The PDK used here is IHP SG13G2 with a modified .lib file: the timing, capacitance and power values were changed, while the .lef, .gds and wire RC files are unchanged. All results below are for the modified .lib, and differ from what the original PDK gives.

===== src/rtl/pipe_hdu.sv =====
// Hazard detection and forwarding unit for the hxd32 5-stage pipeline.
// Shadows the EX and MEM destinations. It produces the load-use stall, the redirect flush and the EX-aligned forward selects.
module pipe_hdu #(
    parameter int CNT_W = 16
) (
    input  logic             clk_i,
    input  logic             rst_n_i,
    input  logic             hold_i,
    input  logic             redirect_i,
    input  logic             rd_wr_en_i,
    input  logic [1:0]       rd_wr_sel_i,
    input  logic [4:0]       rd_wr_addr_i,
    input  logic             rs1_rd_en_i,
    input  logic             rs2_rd_en_i,
    input  logic [4:0]       rs1_rd_addr_i,
    input  logic [4:0]       rs2_rd_addr_i,
    output logic             stall_o,
    output logic             flush_o,
    output logic [1:0]       rs1_fwd_sel_o,
    output logic [1:0]       rs2_fwd_sel_o,
    output logic [CNT_W-1:0] stall_cnt_o
);

    localparam logic [1:0] FWD_RF  = 2'b00;
    localparam logic [1:0] FWD_MEM = 2'b01;
    localparam logic [1:0] FWD_WB  = 2'b10;

    // The WB result reaches ID through regfile write-through, so the retiring
    // slot is never consulted. The load flag only matters while in EX.
    logic             ex_en_q, ex_en_d;
    logic [4:0]       ex_addr_q, ex_addr_d;
    logic             ex_load_q, ex_load_d;
    logic             mem_en_q, mem_en_d;
    logic [4:0]       mem_addr_q, mem_addr_d;
    logic [1:0]       rs1_fwd_q, rs1_fwd_d;
    logic [1:0]       rs2_fwd_q, rs2_fwd_d;
    logic [CNT_W-1:0] stall_cnt_q, stall_cnt_d;

    logic rs1_ex_hit, rs2_ex_hit, rs1_mem_hit, rs2_mem_hit, bubble;

    function automatic logic hit(input logic rd_en, input logic [4:0] rs,
                                 input logic s_en, input logic [4:0] s_addr);
        return rd_en && (rs != 5'd0) && s_en && (s_addr != 5'd0) && (s_addr == rs);
    endfunction

    always_comb begin
        rs1_ex_hit  = hit(rs1_rd_en_i, rs1_rd_addr_i, ex_en_q, ex_addr_q);
        rs2_ex_hit  = hit(rs2_rd_en_i, rs2_rd_addr_i, ex_en_q, ex_addr_q);
        rs1_mem_hit = hit(rs1_rd_en_i, rs1_rd_addr_i, mem_en_q, mem_addr_q);
        rs2_mem_hit = hit(rs2_rd_en_i, rs2_rd_addr_i, mem_en_q, mem_addr_q);

        // Redirect wins over stall; both are suppressed while reset is low.
        stall_o = rst_n_i && !redirect_i && ex_load_q && (rs1_ex_hit || rs2_ex_hit);
        flush_o = rst_n_i && redirect_i;
        bubble  = stall_o || flush_o;

        ex_en_d     = ex_en_q;
        ex_addr_d   = ex_addr_q;
        ex_load_d   = ex_load_q;
        mem_en_d    = mem_en_q;
        mem_addr_d  = mem_addr_q;
        rs1_fwd_d   = rs1_fwd_q;
        rs2_fwd_d   = rs2_fwd_q;
        stall_cnt_d = stall_cnt_q;

        if (!hold_i) begin
            mem_en_d   = ex_en_q;
            mem_addr_d = ex_addr_q;
            if (bubble) begin
                ex_en_d   = 1'b0;
                ex_addr_d = 5'd0;
                ex_load_d = 1'b0;
                rs1_fwd_d = FWD_RF;
                rs2_fwd_d = FWD_RF;
            end else begin
                ex_en_d   = rd_wr_en_i;
                ex_addr_d = rd_wr_addr_i;
                ex_load_d = (rd_wr_sel_i == 2'b01);
                // Nearest producer wins: EX-slot result sits in MEM next cycle.
                rs1_fwd_d = rs1_ex_hit ? FWD_MEM : (rs1_mem_hit ? FWD_WB : FWD_RF);
                rs2_fwd_d = rs2_ex_hit ? FWD_MEM : (rs2_mem_hit ? FWD_WB : FWD_RF);
            end
            if (stall_o && (stall_cnt_q != {CNT_W{1'b1}}))
                stall_cnt_d = stall_cnt_q + CNT_W'(1);
        end
    end

    always_ff @(posedge clk_i or negedge rst_n_i) begin
        if (!rst_n_i) begin
            ex_en_q     <= 1'b0;
            ex_addr_q   <= 5'd0;
            ex_load_q   <= 1'b0;
            mem_en_q    <= 1'b0;
            mem_addr_q  <= 5'd0;
            rs1_fwd_q   <= FWD_RF;
            rs2_fwd_q   <= FWD_RF;
            stall_cnt_q <= '0;
        end else begin
            ex_en_q     <= ex_en_d;
            ex_addr_q   <= ex_addr_d;
            ex_load_q   <= ex_load_d;
            mem_en_q    <= mem_en_d;
            mem_addr_q  <= mem_addr_d;
            rs1_fwd_q   <= rs1_fwd_d;
            rs2_fwd_q   <= rs2_fwd_d;
            stall_cnt_q <= stall_cnt_d;
        end
    end

    assign rs1_fwd_sel_o = rs1_fwd_q;
    assign rs2_fwd_sel_o = rs2_fwd_q;
    assign stall_cnt_o   = stall_cnt_q;

endmodule


===== config.mk =====
export PLATFORM = ihp-sg13g2
export DESIGN_NAME = pipe_hdu
export DESIGN_NICKNAME = d
export VERILOG_FILES = /design/src/rtl/pipe_hdu.sv
export SDC_FILE = /design/constraint.sdc
export NUM_CORES = 1
export LEC_CHECK = 0
export BUFFER_PORTS_ARGS = -buffer_cell sg13g2_buf_4
export CELL_PAD_IN_SITES_DETAIL_PLACEMENT = 0
export CELL_PAD_IN_SITES_GLOBAL_PLACEMENT = 1
export CORE_MARGIN = 18
export CORE_UTILIZATION = 38
export CTS_BUF_LIST = sg13g2_buf_16
export DETAILED_ROUTE_END_ITERATION = 10
export GPL_TIMING_DRIVEN = 1
export LIB_FILES = /design/modified/sg13g2_stdcell_typ_1p20V_25C.lib
export PLACE_DENSITY = 0.82
export SLEW_MARGIN = 10
export SYNTH_ARGS = -nofsm -noshare
export SYNTH_HDL_FRONTEND = slang
export SYNTH_SLANG_ARGS = --single-unit

===== constraint.sdc =====
create_clock -name clk_i -period 1.9 [get_ports clk_i]
set_clock_uncertainty 0.05 [all_clocks]
set_input_delay 0.095 -clock clk_i [delete_from_list [all_inputs] [get_ports clk_i]]
set_output_delay 0.095 -clock clk_i [all_outputs]
set_load 0.005 [all_outputs]

===== ihp-sg13g2_excerpts/config.mk =====
# Excerpt of ihp-sg13g2/config.mk
# The design's config.mk overrides what is set with ?=.
export DONT_USE_CELLS += \
sg13g2_lgcp_1 \
sg13g2_sighold \
sg13g2_slgcp_1 \
sg13g2_dfrbp_2
export IO_PLACER_V ?= Metal2
export IO_PLACER_H ?= Metal3
export CORE_MARGIN ?= 17.5
export PLACE_DENSITY ?= 0.65
export MIN_ROUTING_LAYER    ?= Metal2
export MAX_ROUTING_LAYER    ?= Metal5

===== ihp-sg13g2_excerpts/tech.lef =====
# Excerpt of ihp-sg13g2/lef/sg13g2_tech.lef
LAYER Metal1
  TYPE ROUTING ;
  DIRECTION HORIZONTAL ;
  PITCH 0.42 ;
  WIDTH 0.16 ;
END Metal1
LAYER Metal2
  TYPE ROUTING ;
  DIRECTION VERTICAL ;
  PITCH 0.48 ;
  WIDTH 0.20 ;
END Metal2
LAYER Metal3
  TYPE ROUTING ;
  DIRECTION HORIZONTAL ;
  PITCH 0.42 ;
  WIDTH 0.20 ;
END Metal3
LAYER Metal4
  TYPE ROUTING ;
  DIRECTION VERTICAL ;
  PITCH 0.48 ;
  WIDTH 0.20 ;
END Metal4
LAYER Metal5
  TYPE ROUTING ;
  DIRECTION HORIZONTAL ;
  PITCH 0.42 ;
  WIDTH 0.20 ;
END Metal5
# Excerpt of ihp-sg13g2/lef/sg13g2_stdcell.lef
SITE CoreSite
  CLASS CORE ;
  SIZE 0.48 BY 3.78 ;
END CoreSite

===== ihp-sg13g2_excerpts/setRC.tcl =====
# Excerpt of ihp-sg13g2/setRC.tcl
# Resistance in kohm and capacitance in pF, per um of wire. Final timing uses extracted values instead.
set_layer_rc -layer Metal2 -resistance 2.53519E-03 -capacitance 1.69121E-04
set_layer_rc -layer Metal3 -resistance 1.54329E-03 -capacitance 1.82832E-04
set_layer_rc -layer Metal4 -resistance 6.31424E-04 -capacitance 1.66454E-04
set_layer_rc -layer Metal5 -resistance 6.84051E-04 -capacitance 8.57431E-05
set_wire_rc -signal -resistance 2.07259E-03 -capacitance 1.73072E-04
set_wire_rc -clock -resistance 2.48603E-03 -capacitance 1.44812E-04

===== ihp-sg13g2_excerpts/modified/cells.lib =====
/* modified .lib: these are not the original PDK's values */
/* An excerpt, not the whole library; the values are the modified ones that the flow read. It holds,
   for a selection of cell families, the type with the most total area after synthesis of the first
   run. It also covers part of the worst setup path after synthesis of the first run. Delay tables
   are given for some arcs of that path, cut to the rows and columns near its slews and loads. Where
   several tables fit an arc's edges, the slowest sets its delay; tables that set no delay on this
   path are left out. Further tables are examples, with their first few index points only.
   Everything else is left out. */
/* /design/modified/sg13g2_stdcell_typ_1p20V_25C.lib (modified) */
library (sg13g2_stdcell_typ_1p20V_25C) {
  delay_model : table_lookup;
  capacitive_load_unit (1,pf);
  leakage_power_unit : "1pW";
  time_unit : "1ns";
  voltage_unit : "1V";
  nom_voltage : 1.2;
  power_lut_template (POWER_7x7ds1) {
    variable_1 : input_transition_time;
    variable_2 : total_output_net_capacitance;
  }
  lu_table_template (TIMING_DELAY_7x7ds1) {
    variable_1 : input_net_transition;
    variable_2 : total_output_net_capacitance;
  }
  power_lut_template (passive_POWER_7x1ds1) {
    variable_1 : input_transition_time;
  }
  cell (sg13g2_a21oi_1) {
    area : 9.072;
    cell_leakage_power : 128.214;
    pin (Y) {
      direction : "output";
      function : "!((A1*A2)+B1)";
      timing () {
        related_pin : "A2";
        timing_sense : negative_unate;
        timing_type : combinational;
        cell_fall (TIMING_DELAY_7x7ds1) {
          index_1 ("0.0186, 0.0966, 0.174");
          index_2 ("0.001, 0.0234");
          values ( \
            "0.0502854, 0.158979", \
            "0.083404, 0.20192", \
            "0.105174, 0.239111" \
          );
        }
      }
    }
    pin (A1) {
      direction : "input";
      capacitance : 0.00277281;
    }
    pin (A2) {
      direction : "input";
      capacitance : 0.00280553;
    }
    pin (B1) {
      direction : "input";
      capacitance : 0.00264803;
    }
  }
  cell (sg13g2_a22oi_1) {
    area : 10.8486;
    pin (Y) {
      direction : "output";
      function : "!((A1*A2)+(B1*B2))";
      timing () {
        related_pin : "A1";
        timing_sense : negative_unate;
        timing_type : combinational;
        when : "(A2 * B1)";
        cell_rise (TIMING_DELAY_7x7ds1) {
          index_1 ("0.0186, 0.0966");
          index_2 ("0.001, 0.0234, 0.039");
          values ( \
            "0.0621866, 0.213382, 0.317102", \
            "0.0943322, 0.251684, 0.355833" \
          );
        }
      }
    }
    pin (A1) {
      direction : "input";
      capacitance : 0.00285532;
    }
    pin (A2) {
      direction : "input";
      capacitance : 0.00284803;
    }
    pin (B1) {
      direction : "input";
      capacitance : 0.00279484;
    }
    pin (B2) {
      direction : "input";
      capacitance : 0.00277416;
    }
  }
  cell (sg13g2_and2_1) {
    area : 9.072;
    cell_leakage_power : 105.96;
    pin (X) {
      direction : "output";
      function : "(A*B)";
    }
    pin (A) {
      direction : "input";
      capacitance : 0.00259341;
    }
    pin (B) {
      direction : "input";
      capacitance : 0.00258684;
    }
  }
  cell (sg13g2_and3_2) {
    area : 12.7008;
    pin (X) {
      direction : "output";
      function : "(A*B*C)";
      timing () {
        related_pin : "C";
        timing_sense : positive_unate;
        timing_type : combinational;
        cell_fall (TIMING_DELAY_7x7ds1) {
          index_1 ("0.0186, 0.0966, 0.174");
          index_2 ("0.001, 0.0468");
          values ( \
            "0.0934444, 0.169858", \
            "0.140065, 0.217318", \
            "0.1745, 0.253916" \
          );
        }
      }
    }
    pin (A) {
      direction : "input";
      capacitance : 0.00260555;
    }
    pin (B) {
      direction : "input";
      capacitance : 0.00257444;
    }
    pin (C) {
      direction : "input";
      capacitance : 0.0025784;
    }
  }
  cell (sg13g2_buf_1) {
    area : 7.2576;
    cell_leakage_power : 95.9758;
    pin (X) {
      direction : "output";
      function : "A";
      timing () {
        related_pin : "A";
        timing_sense : positive_unate;
        timing_type : combinational;
        cell_rise (TIMING_DELAY_7x7ds1) {
          index_1 ("0.0186, 0.0966, 0.174");
          index_2 ("0.001, 0.0234, 0.039");
          values ( \
            "0.0472159, 0.109549, 0.150946", \
            "0.0788256, 0.141767, 0.183231", \
            "0.0985986, 0.16224, 0.203626" \
          );
        }
      }
    }
    pin (A) {
      direction : "input";
      capacitance : 0.00258026;
    }
  }
  cell (sg13g2_dfrbpq_1) {
    area : 48.9888;
    cell_leakage_power : 362.466;
    pin (Q) {
      direction : "output";
      function : "IQ";
      timing () {
        related_pin : "CLK";
        timing_sense : non_unate;
        timing_type : rising_edge;
        cell_fall (TIMING_DELAY_7x7ds1) {
          index_1 ("0.0186, 0.0966");
          index_2 ("0.001, 0.0234");
          values ( \
            "0.174342, 0.236303", \
            "0.21684, 0.278944" \
          );
        }
      }
    }
    pin (CLK) {
      direction : "input";
      capacitance : 0.0026035;
      internal_power () {
        rise_power (passive_POWER_7x1ds1) {
          index_1 ("0.0186, 0.0966");
          values ( \
            "0.00729089, 0.00703593" \
          );
        }
      }
    }
    pin (D) {
      direction : "input";
      capacitance : 0.00133444;
    }
    pin (RESET_B) {
      direction : "input";
      capacitance : 0.00478146;
    }
    ff (IQ,IQN) {
      clear : "RESET_B'";
      clocked_on : "CLK";
      next_state : "D";
    }
  }
  cell (sg13g2_inv_1) {
    area : 5.4432;
    cell_leakage_power : 54.8128;
    pin (Y) {
      direction : "output";
      function : "!(A)";
      timing () {
        related_pin : "A";
        timing_sense : negative_unate;
        timing_type : combinational;
        cell_rise (TIMING_DELAY_7x7ds1) {
          index_1 ("0.0186, 0.0966, 0.174");
          index_2 ("0.001, 0.0234");
          values ( \
            "0.0143953, 0.0594278", \
            "0.0278834, 0.0891653", \
            "0.0346215, 0.112721" \
          );
        }
      }
    }
    pin (A) {
      direction : "input";
      capacitance : 0.00275275;
    }
  }
  cell (sg13g2_mux2_1) {
    area : 18.144;
    cell_leakage_power : 179.827;
    pin (X) {
      direction : "output";
      function : "(!S*A0)+(S*A1)";
      timing () {
        related_pin : "A0";
        timing_sense : positive_unate;
        timing_type : combinational;
        cell_rise (TIMING_DELAY_7x7ds1) {
          index_1 ("0.0186, 0.0966");
          index_2 ("0.001, 0.0234, 0.039");
          values ( \
            "0.0536561, 0.101618, 0.131766", \
            "0.0777754, 0.125964, 0.156177" \
          );
        }
      }
    }
    pin (A0) {
      direction : "input";
      capacitance : 0.00283616;
    }
    pin (A1) {
      direction : "input";
      capacitance : 0.0029423;
    }
    pin (S) {
      direction : "input";
      capacitance : 0.00515132;
    }
  }
  cell (sg13g2_nand2_1) {
    area : 7.2576;
    cell_leakage_power : 59.3093;
    pin (Y) {
      direction : "output";
      function : "!(A*B)";
      timing () {
        related_pin : "A";
        timing_sense : negative_unate;
        timing_type : combinational;
        cell_rise (TIMING_DELAY_7x7ds1) {
          index_1 ("0.0186, 0.0966, 0.174");
          index_2 ("0.001, 0.0234");
          values ( \
            "0.0154482, 0.059065", \
            "0.0297198, 0.0880688", \
            "0.0368419, 0.111049" \
          );
        }
      }
      internal_power () {
        related_pin : "B";
        rise_power (POWER_7x7ds1) {
          index_1 ("0.0186, 0.0966");
          index_2 ("0.001, 0.0234");
          values ( \
            "0.00126598, 0.00136173", \
            "0.00116697, 0.00127338" \
          );
        }
      }
    }
    pin (A) {
      direction : "input";
      capacitance : 0.0026262;
    }
    pin (B) {
      direction : "input";
      capacitance : 0.00271009;
    }
  }
  cell (sg13g2_nor2_1) {
    area : 7.2576;
    pin (Y) {
      direction : "output";
      function : "!(A+B)";
      timing () {
        related_pin : "A";
        timing_sense : negative_unate;
        timing_type : combinational;
        cell_fall (TIMING_DELAY_7x7ds1) {
          index_1 ("0.0966, 0.174, 0.3294");
          index_2 ("0.001, 0.0234");
          values ( \
            "0.0576091, 0.138037", \
            "0.0744944, 0.177682", \
            "0.0970937, 0.237496" \
          );
        }
      }
    }
    pin (A) {
      direction : "input";
      capacitance : 0.00349678;
    }
    pin (B) {
      direction : "input";
      capacitance : 0.00335692;
    }
  }
  cell (sg13g2_nor4_2) {
    area : 21.7728;
    cell_leakage_power : 153.642;
    pin (Y) {
      direction : "output";
      function : "!(A+B+C+D)";
      timing () {
        related_pin : "A";
        timing_sense : negative_unate;
        timing_type : combinational;
        cell_rise (TIMING_DELAY_7x7ds1) {
          index_1 ("0.0186, 0.0966");
          index_2 ("0.001, 0.0468, 0.078");
          values ( \
            "0.124548, 0.432448, 0.638953", \
            "0.153059, 0.461574, 0.668821" \
          );
        }
      }
    }
    pin (A) {
      direction : "input";
      capacitance : 0.00662271;
    }
    pin (B) {
      direction : "input";
      capacitance : 0.00657473;
    }
    pin (C) {
      direction : "input";
      capacitance : 0.00652287;
    }
    pin (D) {
      direction : "input";
      capacitance : 0.00636407;
    }
  }
  cell (sg13g2_o21ai_1) {
    area : 9.072;
    cell_leakage_power : 101.312;
    pin (Y) {
      direction : "output";
      function : "!((A1+A2)*B1)";
      timing () {
        related_pin : "A1";
        timing_sense : negative_unate;
        timing_type : combinational;
        cell_rise (TIMING_DELAY_7x7ds1) {
          index_1 ("0.0186, 0.0966, 0.174");
          index_2 ("0.001, 0.0234, 0.039");
          values ( \
            "0.062831, 0.210209, 0.311125", \
            "0.0896274, 0.24067, 0.341852", \
            "0.107051, 0.266739, 0.368291" \
          );
        }
      }
    }
    pin (A1) {
      direction : "input";
      capacitance : 0.00360756;
    }
    pin (A2) {
      direction : "input";
      capacitance : 0.00357444;
    }
    pin (B1) {
      direction : "input";
      capacitance : 0.0034343;
    }
  }
  cell (sg13g2_or2_1) {
    area : 9.072;
    cell_leakage_power : 139.023;
    pin (X) {
      direction : "output";
      function : "(A+B)";
      timing () {
        related_pin : "A";
        timing_sense : positive_unate;
        timing_type : combinational;
        cell_rise (TIMING_DELAY_7x7ds1) {
          index_1 ("0.0186, 0.0966, 0.174");
          index_2 ("0.001, 0.0234, 0.039");
          values ( \
            "0.0377657, 0.0819685, 0.111069", \
            "0.0626654, 0.107219, 0.136354", \
            "0.078723, 0.123859, 0.152967" \
          );
        }
      }
    }
    pin (A) {
      direction : "input";
      capacitance : 0.00229594;
    }
    pin (B) {
      direction : "input";
      capacitance : 0.00213632;
    }
  }
  cell (sg13g2_xnor2_1) {
    area : 14.5152;
    cell_leakage_power : 124.651;
    pin (Y) {
      direction : "output";
      function : "!(A^B)";
      internal_power () {
        related_pin : "B";
        rise_power (POWER_7x7ds1) {
          index_1 ("0.0186, 0.0966, 0.174");
          index_2 ("0.001, 0.0234");
          values ( \
            "0.00540917, 0.00538669", \
            "0.00517988, 0.00528708", \
            "0.00518367, 0.00529656" \
          );
        }
      }
    }
    pin (A) {
      direction : "input";
      capacitance : 0.00494718;
    }
    pin (B) {
      direction : "input";
      capacitance : 0.00447771;
    }
  }
  cell (sg13g2_xor2_1) {
    area : 14.5152;
    pin (X) {
      direction : "output";
      function : "(A^B)";
      timing () {
        related_pin : "B";
        timing_sense : positive_unate;
        timing_type : combinational;
        when : "!A";
        cell_fall (TIMING_DELAY_7x7ds1) {
          index_1 ("0.0186, 0.0966");
          index_2 ("0.001, 0.0234");
          values ( \
            "0.0769163, 0.134782", \
            "0.106569, 0.165807" \
          );
        }
      }
    }
    pin (A) {
      direction : "input";
      capacitance : 0.00505584;
    }
    pin (B) {
      direction : "input";
      capacitance : 0.00451934;
    }
  }
}

# results with the modified .lib
# == Word level (Yosys, flattened, before mapping) ==
# Cells that the tools add are included.
# op_classes
add_sub_neg,1
eq_ne,6
n_mux,9
bitwise,1
reduce_logical,27
# ops
op,count
$eq A5 B5 Y1,4
$reduce_bool A5 Y1,4
$logic_and A1 B1 Y1,19
$add A16 B1 Y16 const B,1
$ne A16 B16 Y1 const B,1
$mux W2,6
$mux W5,1
$eq A2 B1 Y1 const B,1
$logic_or A1 B1 Y1,2
$mux W1,2
$reduce_and A2 Y1,1
$logic_not A1 Y1,1
$not A1 Y1,1
# totals
reg_bits,33
in_bits,24
out_inout_bits,22
elab_cells,52

# == Depth between registers and ports, before layout ==
# Gate-level depths: netlist of the first run.
# logic_depth
ltp_word,9
depth_mapped,6
depth_no_buf,6

# == Least setup slack after synthesis of the first run ==
# OpenSTA, ideal clock, no wires.
# synth_timing
kind,flip-flop to flip-flop
from,register ex_addr_q[2]
to,register stall_cnt_q[12] (netlist: stall_cnt_o[12])
setup_time_ns,0.141
arrival_ns,1.020
required_time_ns,1.709
path_slack_ns,0.690
path_stages_with_launch,7
path_buffers,0
synth_period_minus_slack_ns,1.210
path_cell_list,dfrbpq_1 -> nor4_2 -> a21oi_1 -> and3_2 -> a22oi_1 -> nor2_1 -> xor2_1
# synth_via
elab_chain_len,7
elab_cells_between_ends,11
cone_classes,eq/ne (2); reduce/logical (9)
# synth_lines
element,line_no,rtl
"start, declared",31,"logic [4:0] ex_addr_q, ex_addr_d;"
"start signal, assigned",100,ex_addr_q <= ex_addr_d;
$reduce_bool A5 Y1,43,return rd_en && (rs != 5'd0) && s_en && (s_addr != 5'd0) && (s_addr == rs);
$logic_and A1 B1 Y1 (2 in series),43,
$logic_or A1 B1 Y1 *,53,stall_o = rst_n_i && !redirect_i && ex_load_q && (rs1_ex_hit || rs2_ex_hit);
$logic_and A1 B1 Y1 *,53,
$logic_and A1 B1 Y1 *,83,if (stall_o && (stall_cnt_q != {CNT_W{1'b1}}))
$reduce_and A2 Y1 (no source line) *,--,
"end signal, assigned",106,stall_cnt_q <= stall_cnt_d;
"end, declared",37,"logic [CNT_W-1:0] stall_cnt_q, stall_cnt_d;"
# Every way passes the cells marked *; elsewhere a longest branch is shown, timed or not.
# A chain may end at the register's enable or synchronous reset.

# == Final worst setup path of the first run ==
# layout_timing
from,register ex_addr_q[2]
to,output stall_o
# layout_via
elab_chain_len,5
elab_cells_between_ends,9
cone_classes,eq/ne (2); reduce/logical (7)
# layout_lines
element,line_no,rtl
$reduce_bool A5 Y1,43,
$logic_and A1 B1 Y1 (2 in series),43,
$logic_or A1 B1 Y1 *,53,
$logic_and A1 B1 Y1 *,53,
"end, declared",17,"output logic stall_o,"
# Marks and branches as above.

# == The excerpt's cells in the synthesized netlist of the first run ==
# synth_cell_usage
lib_cell,count,total_area_um2
dfrbpq_1,33,1616.6
xnor2_1,16,232.2
xor2_1,16,232.2
nand2_1,21,152.4
o21ai_1,14,127.0
inv_1,17,92.5
mux2_1,5,90.7
nor4_2,4,87.1
and2_1,5,45.4
nor2_1,6,43.5
a21oi_1,4,36.3
a22oi_1,2,21.7
or2_1,2,18.1
buf_1,2,14.5
and3_2,1,12.7
types not in the excerpt (15),42,460.9
all cells,190,3284.0

# == Slew, load and delay along the worst setup path after synthesis of the first run ==
# OpenSTA, ideal clock, no wires.
# synth_launch
kind,flip-flop to flip-flop
launch_clock_arrival_ns,0.0000
# synth_path_arcs
lib_cell,arc,edge_in_out,in_slew_ns,output_load_pF,cell_delay_ns,t_out_ns
dfrbpq_1,CLK->Q,rise->fall,0.0000,0.0215,0.2209,0.2209
nor4_2,A->Y,fall->rise,0.0828,0.0056,0.1794,0.4003
a21oi_1,A2->Y,rise->fall,0.1288,0.0051,0.1156,0.5158
and3_2,C->X,fall->fall,0.0712,0.0077,0.1361,0.6520
a22oi_1,A1->Y,fall->rise,0.0345,0.0168,0.1763,0.8283
nor2_1,A->Y,rise->fall,0.2049,0.0044,0.0960,0.9243
xor2_1,B->X,fall->fall,0.0646,0.0013,0.0953,1.0196
# synth_path_end
arrival_ns,1.0196
required_time_ns,1.7094
path_slack_ns,0.6898

# results with the modified .lib
==> results of run 1 <==
-- power breakdown --
| group | switching, mW | internal (mW) |
|---|---|---|
| Combinational | 0.0600 | 0.0497 |
| Clock | 0.267 | 0.510 |
| Sequential | 0.0225 | 0.643 |
-- cell families (layout without fill, tap and decap cells) --
family,after synthesis,count (layout),share of synthesized area [%]
xor+xnor,32,32,14.1
simple gates,77,77,23.1
mux,6,6,3.37
flops,33,33,49.2
buf+inv,19,87,3.26
compound gates,23,23,6.90
-- registers in the layout, indices dropped and copies added, names as in the netlist --
signal,count
ex_addr_q,5
rs1_fwd_sel_o,2
ex_load_q,1
rs2_fwd_sel_o,2
ex_en_q,1
mem_en_q,1
stall_cnt_o,16
mem_addr_q,5
-- metal layers --
layer | global-route usage (%) | up-vias
Metal1 | - | 804
Metal2 | 14.6 | 633
Metal3 | 8.67 | 10
Metal4 | 0 | 0
Metal5 | 0 | -
-- stage by stage --
stage / instance area [um2] / setup slack [ns]
after floorplan: 3280 / 0.690
after global placement: 3990 / 0.505
after detailed placement: 3990 / 0.474
after CTS: 4430 / 0.448
after global routing: 4430 / 0.331
final: 4430 / 0.463
-- placed cells by master (no fill, tap or decap) --
cell type,count
a21o_1,1
buf_4,45
buf_1,9
nor3_2,2
and4_1,1
nand2b_1,4
a22oi_1,2
nand2_1,21
dfrbpq_1,33
a21oi_2,1
xor2_1,16
nand4_1,9
inv_1,24
mux2_2,1
a21oi_1,4
nand3b_1,2
nor4_1,1
buf_16,9
and3_1,2
and3_2,1
or2_2,1
or2_1,2
a221oi_1,1
xnor2_1,16
mux2_1,5
and2_1,5
nor2b_1,2
nor3_1,3
o21ai_1,14
nor2_1,6
nor4_2,4
nand3_1,11
-- critical path: stages (launching register included) --
cell and delay (ns):
dfrbpq_1 0.27, nor4_2 0.10, a221oi_1 0.22, nand3_1 0.14, a21o_1 0.21, nor2_1 0.09, buf_4 0.10
-- cell type report --
| type | instances | share of cell area, % |
|---|---|---|
| multi-input combinational | 138 | 35.2 |
| timing repair buffer | 54 | 16.2 |
| clock inverter | 7 | 0.859 |
| clock buffer | 9 | 9.21 |
| inverter | 17 | 2.09 |
| sequential | 33 | 36.5 |
-- worst max-delay path by stage --
stage	startpoint	endpoint	slack (ns)	depth (start not counted)
finish	ex_addr_q[2]	stall_o	0.46	6
detailed placement	ex_addr_q[2]	stall_cnt_o[7]	0.47	7
global route	ex_addr_q[4]	stall_o	0.33	6
global placement	ex_addr_q[4]	stall_cnt_o[3]	0.51	7
floorplan	ex_addr_q[2]	stall_cnt_o[12]	0.69	6
CTS	ex_addr_q[2]	stall_o	0.45	6
==> flow_summary_export.csv, run 1 <==
group,metric,value,unit
layout,nNetsFinal,277,
cts,cts_root_buf,"buf_16",
layout,stdcell_count,258,
timing,drv_fanout,0,
timing,setup_tns,0,ns
floorplan,core.rowCount,24,
timing,report.final.slew_viol_count,0,
synthesis,synth_top_cells_by_count,"dfrbpq_1, nand2_1, inv_1, xnor2_1, xor2_1",
power,p_leak,325,nW
timing,setup_viol,0,
floorplan,design.core.area,8400,um2
floorplan,tapCellCount,0,
synthesis,synth_top_area_share,49.2,%
worst_hold_path,hold_class,"input pin to flip-flop",
worst_hold_path,hold_path_depth,3,
drt,drtIter0Drc,43,
setup_path,arrival,1.29,ns
timing,worst_pin_slew,0.266,ns
floorplan,die_h,129,um
synthesis,syn_inst,190,
placement,dp_hpwl,4.93,mm
cts,cts_max_path_buffers,2,
layout,fillers,476,
setup_path,r2r_start,"ex_addr_q[2]",
layout,antennaDiodeCount,0,
grt,grt.overflow.total,0,
synthesis,ys_seq_area_share,49.2,%
layout,ff_latch_area,1620,um2
synthesis,synth_cell_types,30,
drt,highest_layer,"Metal4",
timing,max_slew_margin,89.4,%
setup_path,crit_type,"flip-flop to output pin",
cts,cts_buffers,9,
drt,firstDrtPassIters,4,
drt,dr_wl_metal3,2.67,mm
grt,grt_pass1_vias,1581,
power,total_power,1.55,mW
placement,dp_cells,242,
cts,cts_tree,"done",
cts,cts_setup_buffers,0,
floorplan,io_pins,46,
grt,track_usage,5.65,%
synthesis,syn_area,3280,um2
synthesis,synth_top_flop_cell,"dfrbpq_1",
synthesis,synth.largest_area_cell,"dfrbpq_1",
layout,finalCoreUtilization,52.8,%
cts,holdBufCountCts,0,
run_status,status,"finished clean",
power,peakVddDrop,4.69,mV
flow_run,drv_cap,0,
synthesis,yosys.cell_count.top_type,"dfrbpq_1",
drt,drcViolationCount,0,
grt,grt_max_degree,9,
drt,wl_per_cell,24.1,um
cts,ctsResizeCount,0,
timing,period_minus_slack,1.44,ns
floorplan,initial_core_util,39.1,%
drt,vias_per_cell,5.61,
timing,rsz0062_at_grt,"false",
setup_path,end_kind,"output pin",
cts,cts_num_sinks,33,
placement,numPortBuffers,45,
drt,drt_wl_total,6.23,mm
placement,place_congestion,0.507,
drt,wl_metal2,3.46,mm
synthesis,synth_warnings,1,
floorplan,die_area,16600,um2
setup_path,required,1.75,ns
synthesis,ys_seq_elements,33,
floorplan,die_w,129,um
timing,fin_crit_sh,75.6,%
layout,area_growth,35.0,%
setup_path,regToRegEndpoint,"stall_cnt_o[4]",
timing,fmax,696,MHz
synthesis,synth_area_per_cell,17.3,um2
setup_path,reg2regPathDepth,7,
drt,metal4WireLength,102,um
power,power.density,350,nW/um2
synthesis,synthTopCellsByArea,"dfrbpq_1, xnor2_1, xor2_1",
setup_path,critPathLaunchType,"flip-flop",
grt,antenna_found_initial,0,
worst_hold_path,min_to,"ex_load_q",
layout,drive_gt1_share,24.8,%
setup_path,reg2reg_slack,0.48,ns
timing,hold_violations,0,
cts,clk_latency,0.15,ns
synthesis,syn_nets,214,
layout,multiInputGateArea,1560,um2
timing,hold_ws,0.0480,ns
setup_path,cp_max_fo,5,
grt,grt_first_pass_wirelength,10.1,mm
cts,htree_levels,3,
worst_hold_path,hold_start,"rd_wr_sel_i[0]",
cts,clkTransAtPathRegs,0.02,ns
drt,vias,1447,
drt,drtAntennaViolNets,0,
Power figures use the tool's default switching activity.
==> inputs of run 2 (changes only) <==
--- a/config.mk
+++ b/config.mk
@@ -14,7 +14,7 @@
 export DETAILED_ROUTE_END_ITERATION = 10
 export GPL_TIMING_DRIVEN = 1
 export LIB_FILES = /design/modified/sg13g2_stdcell_typ_1p20V_25C.lib
-export PLACE_DENSITY = 0.82
+export PLACE_DENSITY = 0.85
 export SLEW_MARGIN = 10
 export SYNTH_ARGS = -nofsm -noshare
 export SYNTH_HDL_FRONTEND = slang
==> constraint.sdc (replaced) <==
create_clock -name clk_i -period 1.2 [get_ports clk_i]
set_clock_uncertainty 0.05 [all_clocks]
set_input_delay 0.06 -clock clk_i [delete_from_list [all_inputs] [get_ports clk_i]]
set_output_delay 0.06 -clock clk_i [all_outputs]
set_load 0.005 [all_outputs]
# results with the modified .lib
==> flow_summary_export.csv, run 2 (synthesized netlist as in run 1, its figures left out) <==
group,metric,value,unit
run_status,status,"finished, violations left",
run_status,violations,"setup timing",
floorplan,die_area,16600,um2
drt,drt_wl_total,6.39,mm
drt,metal4WireLength,58,um
setup_path,reg2reg_slack,-0.12,ns
drt,wl_per_cell,21.4,um
placement,place_congestion,0.498,
drt,drcViolationCount,0,
cts,clkTransAtPathRegs,0.02,ns
cts,holdBufCountCts,0,
timing,rsz0062_at_grt,"true",
power,total_power,2.47,mW
power,peakVddDrop,3.74,mV
drt,highest_layer,"Metal4",
worst_hold_path,hold_class,"input pin to flip-flop",
cts,htree_levels,3,
setup_path,arrival,1.29,ns
timing,fin_crit_sh,110,%
power,p_leak,299,nW
floorplan,core.rowCount,24,
layout,area_growth,45.6,%
cts,cts_max_path_buffers,2,
floorplan,die_w,129,um
grt,grt_max_degree,9,
setup_path,required,1.17,ns
drt,vias_per_cell,5.35,
timing,drv_fanout,0,
drt,dr_wl_metal3,2.86,mm
timing,fmax,758,MHz
layout,drive_gt1_share,27.5,%
setup_path,reg2regPathDepth,8,
placement,dp_hpwl,5.07,mm
layout,ff_latch_area,1630,um2
cts,cts_root_buf,"buf_16",
timing,setup_viol,26,
setup_path,r2r_start,"ex_addr_q[1]",
layout,largest_reg_flops,16,
layout,nNetsFinal,317,
setup_path,slowest_delay,0.23,ns
timing,hold_violations,0,
layout,finalCoreUtilization,56.9,%
layout,fillers,459,
setup_path,end_kind,"flip-flop",
drt,wl_metal2,3.47,mm
flow_run,drv_cap,0,
timing,worst_pin_slew,0.229,ns
setup_path,crit_path_end,"stall_cnt_o[3]",
power,power.density,517,nW/um2
setup_path,crit_path_start,"ex_addr_q[1]",
setup_path,cp_max_fo,8,
setup_path,crit_type,"flip-flop to flip-flop",
grt,grt.overflow.total,0,
timing,max_slew_margin,90.9,%
floorplan,design.core.area,8400,um2
grt,grt_first_pass_wirelength,10.5,mm
cts,cts_num_sinks,33,
timing,report.final.slew_viol_count,0,
timing,hold_ws,0.0136,ns
setup_path,critPathLaunchType,"flip-flop",
layout,multiInputGateArea,1580,um2
drt,firstDrtPassIters,4,
cts,cts_tree,"done",
drt,drtAntennaViolNets,0,
setup_path,regToRegEndpoint,"stall_cnt_o[3]",
grt,antenna_found_initial,0,
cts,cts_buffers,9,
timing,setup_slack,-0.119,ns
placement,numPortBuffers,45,
grt,track_usage,5.80,%
drt,vias,1595,
layout,final_cell_mix,"buf_4, buf_1, dfrbpq_1",
floorplan,io_pins,46,
drt,drtIter0Drc,57,
layout,antennaDiodeCount,0,
grt,grt_pass1_vias,1725,
floorplan,tapCellCount,0,
layout,final_common_cell,"buf_4",
setup_path,slowest_stage,"dfrbpq_2",
timing,period_minus_slack,1.32,ns
floorplan,initial_core_util,39.1,%
setup_path,path_cells,"xor2_1, nor4_2, nand3_1, buf_2, a21oi_2, buf_8, nand4_1, xnor2_1",
floorplan,die_h,129,um
cts,clk_latency,0.15,ns
## run 2: cell types whose count changed in the layout (fill, tap and decap cells not counted), sizes merged
cell,previous run,this run
buf,63,103
## run 2: what timing repair did
item	CTS	global route
pin swaps	16	2
setup buffers	9	4
resized for setup	8	7
endpoints found under the setup margin	26	28
## run 2: worst min-delay path by stage
stage                        end       startpoint  cells past startpoint  slack, ns
floorplan                stall_o       redirect_i                      1       0.10
global placement    ex_addr_q[4]  rd_wr_addr_i[4]                      3       0.17
detailed placement     ex_load_q   rd_wr_sel_i[0]                      3       0.17
CTS                 ex_addr_q[1]  rd_wr_addr_i[1]                      3      0.004
global route        ex_addr_q[1]  rd_wr_addr_i[1]                      3      0.006
finish              ex_addr_q[1]  rd_wr_addr_i[1]                      3       0.01
## run 2: power by group
group | internal (mW) | switching [mW]
clock | 0.807 | 0.414
combinational | 0.0907 | 0.107
sequential | 1.02 | 0.0326
total | 1.92 | 0.553
## run 2: final cells by class
type,count,share of cell area [%]
multi-input cells,138,33.1
clock buffers,9,8.54
flip-flops and latches,33,34.0
clock inverters,7,0.797
repair buffers,94,21.7
inverters,17,1.93
## run 2: metal layers
| metal | track usage (%) | vias to the layer above |
|---|---|---|
| Metal3 | 9.13 | 14 |
| Metal2 | 14.7 | 695 |
| Metal5 | 0 | - |
| Metal1 | - | 886 |
| Metal4 | 0 | 0 |
## run 2: per-stage QoR
stage	TNS [ns]	instances	instance area, um2	setup slack, ns
global route	-4.81	298	4780	-0.231
global placement	-0.817	271	4220	-0.0578
finish	-1.91	298	4780	-0.119
floorplan	-0.0103	190	3280	-0.00696
CTS	-0.977	296	4750	-0.0765
detailed placement	-1.99	271	4220	-0.123
## run 2: worst max-delay path: cells and delay by family, from the launching register on
kind | cells | cell delay [ns]
xor+xnor | 2 | 0.22
buf+inv | 2 | 0.21
simple gates | 3 | 0.38
compound gates | 1 | 0.11
flops | 1 | 0.23
